`src/rtl/fwd_sel_gen_pkg.sv`:
```
// Shared definitions for the EXE-stage forwarding-select generator:
// select encoding, address width and the pipeline-slot record.
package fwd_sel_gen_pkg;

    localparam int REG_ADDR_W = 4;
    localparam int SEL_W      = 2;

    localparam logic [SEL_W-1:0] SEL_REG = 2'b00;
    localparam logic [SEL_W-1:0] SEL_MEM = 2'b01;
    localparam logic [SEL_W-1:0] SEL_WB  = 2'b10;

    typedef struct packed {
        logic [REG_ADDR_W-1:0] dest;
        logic                  wb_en;
        logic                  mem_read;
    } slot_t;

    localparam slot_t SLOT_EMPTY = '0;

    // A bubble (wb_en=0) never matches, so it can neither forward nor stall.
    function automatic logic slot_hits(input slot_t s, input logic [REG_ADDR_W-1:0] r);
        return s.wb_en && (s.dest == r);
    endfunction

endpackage

```
`src/rtl/fwd_sel_gen_logic.sv`:
```
// Priority compare for one EXE operand: MEM result first, then WB data,
// otherwise the register-file value.
module fwd_sel_logic
    import fwd_sel_gen_pkg::*;
(
    input  logic                  forward_en,
    input  logic [REG_ADDR_W-1:0] src,
    input  logic                  src_used,
    input  slot_t                 mem_slot,
    input  slot_t                 wb_slot,
    output logic [SEL_W-1:0]      sel
);

    always_comb begin
        sel = SEL_REG;
        if (forward_en && src_used) begin
            // A load sitting in MEM has no data yet; fall through to WB.
            if (slot_hits(mem_slot, src) && !mem_slot.mem_read) begin
                sel = SEL_MEM;
            end else if (slot_hits(wb_slot, src)) begin
                sel = SEL_WB;
            end
        end
    end

endmodule

```
`src/rtl/fwd_sel_gen.sv`:
```
// Forwarding-select and stall-request generator for a 5-stage pipeline:
// tracks the EXE/MEM/WB slots and drives the two EXE operand-mux selects.
module fwd_sel_gen
    import fwd_sel_gen_pkg::*;
(
    input  logic                  clk,
    input  logic                  rst,
    input  logic                  forward_en,
    input  logic [REG_ADDR_W-1:0] id_src1,
    input  logic [REG_ADDR_W-1:0] id_src2,
    input  logic                  id_two_src,
    input  logic                  id_src1_valid,
    input  logic [REG_ADDR_W-1:0] id_dest,
    input  logic                  id_wb_en,
    input  logic                  id_mem_read,
    input  logic                  flush,
    output logic [SEL_W-1:0]      sel_a,
    output logic [SEL_W-1:0]      sel_b,
    output logic                  hazard
);

    slot_t                 exe_slot;
    slot_t                 mem_slot;
    slot_t                 wb_slot;
    logic [REG_ADDR_W-1:0] exe_src1;
    logic [REG_ADDR_W-1:0] exe_src2;
    logic                  exe_src1_valid;
    logic                  exe_two_src;

    logic id_uses_exe;
    logic id_uses_mem;

    always_comb begin
        id_uses_exe = (id_src1_valid && slot_hits(exe_slot, id_src1)) ||
                      (id_two_src    && slot_hits(exe_slot, id_src2));
        id_uses_mem = (id_src1_valid && slot_hits(mem_slot, id_src1)) ||
                      (id_two_src    && slot_hits(mem_slot, id_src2));
        if (forward_en) begin
            hazard = id_uses_exe && exe_slot.mem_read;
        end else begin
            hazard = id_uses_exe || id_uses_mem;
        end
    end

    // flush and hazard together still insert exactly one bubble.
    always_ff @(posedge clk or negedge rst) begin
        if (!rst) begin
            exe_slot       <= SLOT_EMPTY;
            mem_slot       <= SLOT_EMPTY;
            wb_slot        <= SLOT_EMPTY;
            exe_src1       <= '0;
            exe_src2       <= '0;
            exe_src1_valid <= 1'b0;
            exe_two_src    <= 1'b0;
        end else begin
            mem_slot <= exe_slot;
            wb_slot  <= mem_slot;
            if (flush || hazard) begin
                exe_slot       <= SLOT_EMPTY;
                exe_src1       <= '0;
                exe_src2       <= '0;
                exe_src1_valid <= 1'b0;
                exe_two_src    <= 1'b0;
            end else begin
                exe_slot.dest     <= id_dest;
                exe_slot.wb_en    <= id_wb_en;
                exe_slot.mem_read <= id_mem_read;
                exe_src1          <= id_src1;
                exe_src2          <= id_src2;
                exe_src1_valid    <= id_src1_valid;
                exe_two_src       <= id_two_src;
            end
        end
    end

    fwd_sel_logic u_sel_a (
        .forward_en (forward_en),
        .src        (exe_src1),
        .src_used   (exe_src1_valid),
        .mem_slot   (mem_slot),
        .wb_slot    (wb_slot),
        .sel        (sel_a)
    );

    fwd_sel_logic u_sel_b (
        .forward_en (forward_en),
        .src        (exe_src2),
        .src_used   (exe_two_src),
        .mem_slot   (mem_slot),
        .wb_slot    (wb_slot),
        .sel        (sel_b)
    );

endmodule

```
`config.mk`:
```
export PLATFORM = ihp-sg13g2
export DESIGN_NAME = fwd_sel_gen
export DESIGN_NICKNAME = d
export VERILOG_FILES = /design/src/rtl/fwd_sel_gen_pkg.sv /design/src/rtl/fwd_sel_gen_logic.sv /design/src/rtl/fwd_sel_gen.sv
export SDC_FILE = /design/constraint.sdc
export NUM_CORES = 1
export LEC_CHECK = 0
export BUFFER_PORTS_ARGS = -buffer_cell sg13g2_buf_2
export CORE_MARGIN = 20
export CORE_UTILIZATION = 45
export DETAILED_ROUTE_END_ITERATION = 6
export PLACE_DENSITY_LB_ADDON = 0.05
export SLEW_MARGIN = 20
export SYNTH_ARGS = -nofsm -noshare
export SYNTH_HDL_FRONTEND = slang
export SYNTH_HIERARCHICAL = 1
export SYNTH_SLANG_ARGS = --single-unit
```
`constraint.sdc`:
```
create_clock -name clk -period 1.4 [get_ports clk]
set_input_delay 0 -clock clk [delete_from_list [all_inputs] [get_ports clk]]
set_output_delay 0 -clock clk [all_outputs]
set_load 0.02 [all_outputs]
```
`ihp-sg13g2_excerpts/config.mk`:
```
# From ihp-sg13g2/config.mk (excerpt)
# A value set with ?= is a default, which the design's own settings replace.
export DONT_USE_CELLS += \
sg13g2_lgcp_1 \
sg13g2_sighold \
sg13g2_slgcp_1 \
sg13g2_dfrbp_2
export CORE_MARGIN ?= 17.5
export PLACE_DENSITY ?= 0.65
export MIN_ROUTING_LAYER    ?= Metal2
export MAX_ROUTING_LAYER    ?= Metal5
```
`ihp-sg13g2_excerpts/tech.lef`:
```
# From ihp-sg13g2/lef/sg13g2_tech.lef (excerpt)
LAYER Metal2
  TYPE ROUTING ;
  DIRECTION VERTICAL ;
  PITCH 0.48 ;
  WIDTH 0.20 ;
END Metal2
LAYER Metal3
  TYPE ROUTING ;
  DIRECTION HORIZONTAL ;
  PITCH 0.42 ;
  WIDTH 0.20 ;
END Metal3
LAYER Metal4
  TYPE ROUTING ;
  DIRECTION VERTICAL ;
  PITCH 0.48 ;
  WIDTH 0.20 ;
END Metal4
LAYER Metal5
  TYPE ROUTING ;
  DIRECTION HORIZONTAL ;
  PITCH 0.42 ;
  WIDTH 0.20 ;
END Metal5
# From ihp-sg13g2/lef/sg13g2_stdcell.lef (excerpt)
SITE CoreSite
  CLASS CORE ;
  SIZE 0.48 BY 3.78 ;
END CoreSite
```
`ihp-sg13g2_excerpts/setRC.tcl`:
```
# From ihp-sg13g2/setRC.tcl (excerpt)
# kohm/um and pF/um, for estimates until the routed wires are extracted.
set_layer_rc -layer Metal2 -resistance 2.53519E-03 -capacitance 1.69121E-04
set_layer_rc -layer Metal3 -resistance 1.54329E-03 -capacitance 1.82832E-04
set_layer_rc -layer Metal4 -resistance 6.31424E-04 -capacitance 1.66454E-04
set_layer_rc -layer Metal5 -resistance 6.84051E-04 -capacitance 8.57431E-05
set_wire_rc -signal -resistance 2.07259E-03 -capacitance 1.73072E-04
set_wire_rc -clock -resistance 2.48603E-03 -capacitance 1.44812E-04
```
`ihp-sg13g2_excerpts/cells.lib`:
```
/* An excerpt, not the whole library; the values are those that the flow read. Cells: for some kinds
   of gate, the type with the most instances after synthesis. It also covers part of the worst setup
   path after layout. Some of that path's arcs have their delay table, with only the index points
   near the path's slews and loads. Where several tables fit an arc's edges, the slowest sets its
   delay; tables that set no delay on this path are left out. Other cells, attributes and tables are
   omitted. */
/* ihp-sg13g2/lib/sg13g2_stdcell_typ_1p20V_25C.lib */
library (sg13g2_stdcell_typ_1p20V_25C) {
  delay_model : table_lookup;
  capacitive_load_unit (1,pf);
  leakage_power_unit : "1pW";
  time_unit : "1ns";
  voltage_unit : "1V";
  nom_temperature : 25;
  nom_voltage : 1.2;
  operating_conditions (sg13g2_stdcell_typ_1p20V_25C) {
    process : 1;
    temperature : 25;
    voltage : 1.2;
  }
  lu_table_template (TIMING_DELAY_7x7ds1) {
    variable_1 : input_net_transition;
    variable_2 : total_output_net_capacitance;
  }
  cell (sg13g2_a22oi_1) {
    area : 10.8486;
    pin (Y) {
      direction : "output";
      function : "!((A1*A2)+(B1*B2))";
      max_capacitance : 0.3;
      timing () {
        related_pin : "B1";
        timing_sense : negative_unate;
        timing_type : combinational;
        when : "(A1 * !A2)";
        cell_fall (TIMING_DELAY_7x7ds1) {
          index_1 ("0.0186, 0.0966, 0.174, 0.3294");
          index_2 ("0.0234, 0.039, 0.0648");
          values ( \
            "0.132523, 0.196442, 0.30198", \
            "0.169775, 0.234439, 0.340291", \
            "0.201356, 0.269038, 0.376183", \
            "0.253105, 0.329126, 0.443632" \
          );
        }
      }
    }
    pin (A1) {
      direction : "input";
      capacitance : 0.00310361;
    }
    pin (A2) {
      direction : "input";
      capacitance : 0.00309569;
    }
    pin (B1) {
      direction : "input";
      capacitance : 0.00303787;
    }
    pin (B2) {
      direction : "input";
      capacitance : 0.00301539;
    }
  }
  cell (sg13g2_and4_1) {
    area : 14.5152;
    cell_leakage_power : 151.909;
    pin (X) {
      direction : "output";
      function : "(A*B*C*D)";
      max_capacitance : 0.3;
    }
    pin (A) {
      direction : "input";
      capacitance : 0.00236977;
    }
    pin (B) {
      direction : "input";
      capacitance : 0.00249579;
    }
    pin (C) {
      direction : "input";
      capacitance : 0.00249119;
    }
    pin (D) {
      direction : "input";
      capacitance : 0.00249915;
    }
  }
  cell (sg13g2_buf_2) {
    area : 9.072;
    pin (X) {
      direction : "output";
      function : "A";
      max_capacitance : 0.6;
      timing () {
        related_pin : "A";
        timing_sense : positive_unate;
        timing_type : combinational;
        cell_rise (TIMING_DELAY_7x7ds1) {
          index_1 ("0.0186, 0.0966, 0.174");
          index_2 ("0.001, 0.0468");
          values ( \
            "0.0560683, 0.126202", \
            "0.0935084, 0.164723", \
            "0.117733, 0.190429" \
          );
        }
      }
    }
    pin (A) {
      direction : "input";
      capacitance : 0.00261926;
    }
  }
  cell (sg13g2_dfrbpq_1) {
    area : 48.9888;
    cell_leakage_power : 510.516;
    pin (Q) {
      direction : "output";
      function : "IQ";
      max_capacitance : 0.3;
    }
    pin (CLK) {
      direction : "input";
      capacitance : 0.00276968;
    }
    pin (D) {
      direction : "input";
      capacitance : 0.00141962;
    }
    pin (RESET_B) {
      direction : "input";
      capacitance : 0.00508666;
    }
    ff (IQ,IQN) {
      clear : "RESET_B'";
      clocked_on : "CLK";
      next_state : "D";
    }
  }
  cell (sg13g2_dlygate4sd3_1) {
    area : 16.3296;
    pin (X) {
      direction : "output";
      function : "A";
      max_capacitance : 0.3;
      timing () {
        related_pin : "A";
        timing_sense : positive_unate;
        timing_type : combinational;
        cell_fall (TIMING_DELAY_7x7ds1) {
          index_1 ("0.0186, 0.0966");
          index_2 ("0.001, 0.0234");
          values ( \
            "0.35893, 0.437052", \
            "0.402075, 0.480173" \
          );
        }
      }
    }
    pin (A) {
      direction : "input";
      capacitance : 0.00150175;
    }
  }
  cell (sg13g2_nand2_1) {
    area : 7.2576;
    pin (Y) {
      direction : "output";
      function : "!(A*B)";
      max_capacitance : 0.3;
      timing () {
        related_pin : "A";
        timing_sense : negative_unate;
        timing_type : combinational;
        cell_rise (TIMING_DELAY_7x7ds1) {
          index_1 ("0.0186, 0.0966");
          index_2 ("0.001, 0.0234");
          values ( \
            "0.022718, 0.0868603", \
            "0.0437056, 0.129513" \
          );
        }
      }
    }
    pin (A) {
      direction : "input";
      capacitance : 0.00288593;
    }
    pin (B) {
      direction : "input";
      capacitance : 0.00297812;
    }
  }
  cell (sg13g2_nor4_1) {
    area : 10.8864;
    pin (Y) {
      direction : "output";
      function : "!(A+B+C+D)";
      max_capacitance : 0.3;
      timing () {
        related_pin : "B";
        timing_sense : negative_unate;
        timing_type : combinational;
        cell_rise (TIMING_DELAY_7x7ds1) {
          index_1 ("0.0186, 0.0966, 0.174");
          index_2 ("0.001, 0.0234");
          values ( \
            "0.110973, 0.377816", \
            "0.136035, 0.404107", \
            "0.152795, 0.425111" \
          );
        }
      }
    }
    pin (A) {
      direction : "input";
      capacitance : 0.00298675;
    }
    pin (B) {
      direction : "input";
      capacitance : 0.003003;
    }
    pin (C) {
      direction : "input";
      capacitance : 0.00297233;
    }
    pin (D) {
      direction : "input";
      capacitance : 0.00283259;
    }
  }
  cell (sg13g2_xor2_1) {
    area : 14.5152;
    cell_leakage_power : 184.817;
    pin (X) {
      direction : "output";
      function : "(A^B)";
      max_capacitance : 0.3;
      timing () {
        related_pin : "A";
        timing_sense : positive_unate;
        timing_type : combinational;
        when : "!B";
        cell_fall (TIMING_DELAY_7x7ds1) {
          index_1 ("0.0186, 0.0966");
          index_2 ("0.001, 0.0234, 0.039");
          values ( \
            "0.0876569, 0.14919, 0.184604", \
            "0.116582, 0.179129, 0.214719" \
          );
        }
      }
    }
    pin (A) {
      direction : "input";
      capacitance : 0.00574527;
    }
    pin (B) {
      direction : "input";
      capacitance : 0.00513561;
    }
  }
}
```
* The excerpt's cells in the synthesized netlist
Cells by type:
- dfrbpq_1 | number 28, area 1371.7 um^2
- xor2_1 | number 22, area 319.3 um^2
- and4_1 | number 16, area 232.2 um^2
- nor4_1 | number 2, area 21.8 um^2
- a22oi_1 | number 2, area 21.7 um^2
- buf_2 | number 2, area 18.1 um^2
- nand2_1 | number 1, area 7.3 um^2
- types not in the excerpt (11) | number 33, area 402.8 um^2
- all cells | number 106, area 2394.9 um^2

* Worst setup path after layout, arc by arc
With extracted wires. A load is pins plus wire; the timer also models wire resistance, so a delay can differ from the table's value at that load.
Launch: kind in2out, input arrival 0.0000 ns
Arc by arc:
- dlygate4sd3_1 | timing arc A -> X, edges fall -> fall, input wire delay 0.0000 ns, input slew 0.0000 ns, fanout 1, output load 0.0036 pF, arc delay 0.3576 ns, arrival at the output 0.3576 ns
- buf_2 | timing arc A -> X, edges fall -> fall, input wire delay 0.0000 ns, input slew 0.0385 ns, fanout 3, output load 0.0232 pF, arc delay 0.1000 ns, arrival at the output 0.4577 ns
- xor2_1 | timing arc A -> X, edges fall -> fall, input wire delay 0.0001 ns, input slew 0.0475 ns, fanout 1, output load 0.0057 pF, arc delay 0.1113 ns, arrival at the output 0.5691 ns
- nor4_1 | timing arc B -> Y, edges fall -> rise, input wire delay 0.0000 ns, input slew 0.0596 ns, fanout 1, output load 0.0059 pF, arc delay 0.1830 ns, arrival at the output 0.7521 ns
- a22oi_1 | timing arc B1 -> Y, edges rise -> fall, input wire delay 0.0001 ns, input slew 0.1579 ns, fanout 7, output load 0.0273 pF, arc delay 0.2116 ns, arrival at the output 0.9638 ns
- buf_2 | timing arc A -> X, edges fall -> fall, input wire delay 0.0003 ns, input slew 0.1828 ns, fanout 6, output load 0.0231 pF, arc delay 0.1542 ns, arrival at the output 1.1183 ns
- nand2_1 | timing arc A -> Y, edges fall -> rise, input wire delay 0.0004 ns, input slew 0.0515 ns, fanout 1, output load 0.0033 pF, arc delay 0.0390 ns, arrival at the output 1.1576 ns
- buf_2 | timing arc A -> X, edges rise -> rise, input wire delay 0.0000 ns, input slew 0.0360 ns, fanout 1, output load 0.0222 pF, arc delay 0.0968 ns, arrival at the output 1.2545 ns
At the end point: arrival 1.2548 ns, data required time 1.4000 ns, slack 0.1452 ns

==> impl_metrics.env <==
export IMPL_avgViaCountPerCell=5.96
export IMPL_cp_slowest_cell="dlygate4sd3_1"
export IMPL_post_route_min_period_ns=1.25
export IMPL_hold_class="primary input to register"
export IMPL_crit_fanout=7
export IMPL_fill_cells=253
export IMPL_period_share=0.896
export IMPL_clock_latency_ns=0.20
export IMPL_vias=942
export IMPL_drtIter0Drc=45
export IMPL_required_ns=1.40
export IMPL_metal2_length_um=2430
export IMPL_slew_viol_final=0
export IMPL_avgSynthCellArea_um2=22.3
export IMPL_dp_hpwl_um=3300
export IMPL_path_cells="dlygate4sd3_1 -> buf_2 -> xor2_1 -> nor4_1 -> a22oi_1 -> buf_2 -> nand2_1 -> buf_2"
export IMPL_highest_layer="Metal4"
export IMPL_grt_max_degree=9
export IMPL_dieArea_um2=12600
export IMPL_synth_fp_nets=125
export IMPL_routedWlPerCell_um=27.4
export IMPL_slew_headroom=0.896
export IMPL_finalInstanceArea_um2=2950
export IMPL_rr_startpoint="mem_slot[3]"
export IMPL_postCtsSetupBuffers=0
export IMPL_wl_metal4_um=12
export IMPL_power_leakage_nw=141
export IMPL_n_antenna_cell=0
export IMPL_netlist_instances=105
export IMPL_layout_commonest_cell="dfrbpq_1"
export IMPL_area_growth_pct=25.8
export IMPL_row_count=18
export IMPL_critical_path_endpoint_type="output port"
export IMPL_reg2reg_to="exe_src1[2]"
export IMPL_hold_violations=0
export IMPL_rr_worst_depth=5
export IMPL_utilization=0.603
export IMPL_die_w_um=112
export IMPL_start_util=0.479
export IMPL_tightestPinTransition_ns=0.261
export IMPL_cts_sinks=27
export IMPL_cts_hold_fix_buffers=15
export IMPL_io_buffers=24
export IMPL_grt_use_total=0.0512
export IMPL_powerDensity_nw_per_um2=526
export IMPL_pre_cts_ws_ns=0.213
export IMPL_max_clock_freq_mhz=797
export IMPL_synth_warnings=5
export IMPL_core_area_um2=4900
export IMPL_whs_path_depth=3
export IMPL_antenna_found_initial=0
export IMPL_grt_overflow_total=0
export IMPL_drt_wl_total_um=4320
export IMPL_maxCapViolations=0
export IMPL_rsz0062_at_grt="false"
export IMPL_nets=179
export IMPL_fin_worst_skew_ns=0.00575
export IMPL_crit_path_start_kind="primary input"
export IMPL_metal3_length_um=1880
export IMPL_critical_path_class="primary input to output port"
export IMPL_final_cell_mix="27 x dfrbpq_1, 25 x buf_2, 22 x xor2_1"
export IMPL_post_cts_resize_count=0
export IMPL_remaining_drc_errors=0
export IMPL_drtAntennaViolNets=0
export IMPL_synth_area_um2=2350
export IMPL_die_h_um=112
export IMPL_grt_pass1_vias=1013
export IMPL_numCtsBuffers=5
export IMPL_drv_fanout=0
export IMPL_cts_tree="built"
export IMPL_finalSetupViolCount=0
export IMPL_slowest_delay_ns=0.36
export IMPL_grt_pass1_wl_um=6710
export IMPL_status="finished, final reports clean"
export IMPL_multiInputGateArea_um2=992
export IMPL_crit_end="hazard"
export IMPL_htree_num_levels=2
export IMPL_cts_root_buf="buf_4"
export IMPL_vdd_drop_max_mv=3.12
export IMPL_cp_startpoint="id_src1[2]"
export IMPL_num_io_pins=25
export IMPL_crit_top_cell="buf_2"
export IMPL_drt_pass1_iter_count=4
export IMPL_cts_max_path_buffers=2
export IMPL_tap_cells=0
export IMPL_postPlaceCellArea_um2=2610
export IMPL_setup_tns_ns=0
export IMPL_cp_arrival_ns=1.25
export IMPL_path_clk_slew_ns=0.04
export IMPL_seq_area_um2=1320
export IMPL_drive_gt1_frac=0.203
export IMPL_gp_congestion=0.512
export IMPL_fin_ws_ns=0.145
export IMPL_r2r_setup_slack_ns=0.19
export IMPL_p_total_mw=1.55
## final cells by class
type | instances | area share
Multi-Input combinational cell | 74 | 0.336
Clock inverter | 1 | 0.00184
Timing Repair Buffer | 50 | 0.187
Sequential cell | 27 | 0.448
Inverter | 1 | 0.00184
Clock buffer | 5 | 0.0246
## state kept, by name, indices dropped and copies added (netlist names)
register / flops
exe_slot: 6
mem_slot: 6
wb_slot: 5
exe_src1: 4
exe_src2: 4
exe_src1_valid: 1
exe_two_src: 1
## per-layer routing
layer   GRT usage  vias up
Metal1          -      510
Metal3     0.0791        4
Metal2      0.133      428
Metal5          0        -
Metal4          0        0
## worst min-delay path by stage
stage                   to  startpoint  slack [ns]
2_1_floorplan  exe_src1[0]  id_src1[0]        0.09
3_3_place_gp   exe_slot[3]  id_dest[1]        0.16
3_5_place_dp   exe_slot[3]  id_dest[1]        0.16
4_1_cts        exe_src1[2]  id_src1[2]       0.005
5_1_grt        mem_slot[2]         rst        0.03
6_report       exe_two_src       flush        0.03
## per-stage QoR
| stage | hold WS [ns] | std cells |
|---|---|---|
| floorplan | 0.0938 | 105 |
| global placement | 0.164 | 136 |
| detailed placement | 0.164 | 136 |
| CTS | 0.00531 | 157 |
| global route | 0.0315 | 158 |
| finish | 0.0337 | 158 |
## critical path, delay by kind of cell
family / cells / cell delay [ns]
buffers and inverters: 4 / 0.71
AND/OR/NAND/NOR: 2 / 0.22
AO/OA/AOI/OAI: 1 / 0.21
XOR/XNOR: 1 / 0.11
## power by group
group	switching [mW]	internal (mW)
Clock	0.161	0.134
Combinational	0.0610	0.0897
Sequential	0.0237	1.08
Total	0.246	1.31
Power figures use the tool's default switching activity.
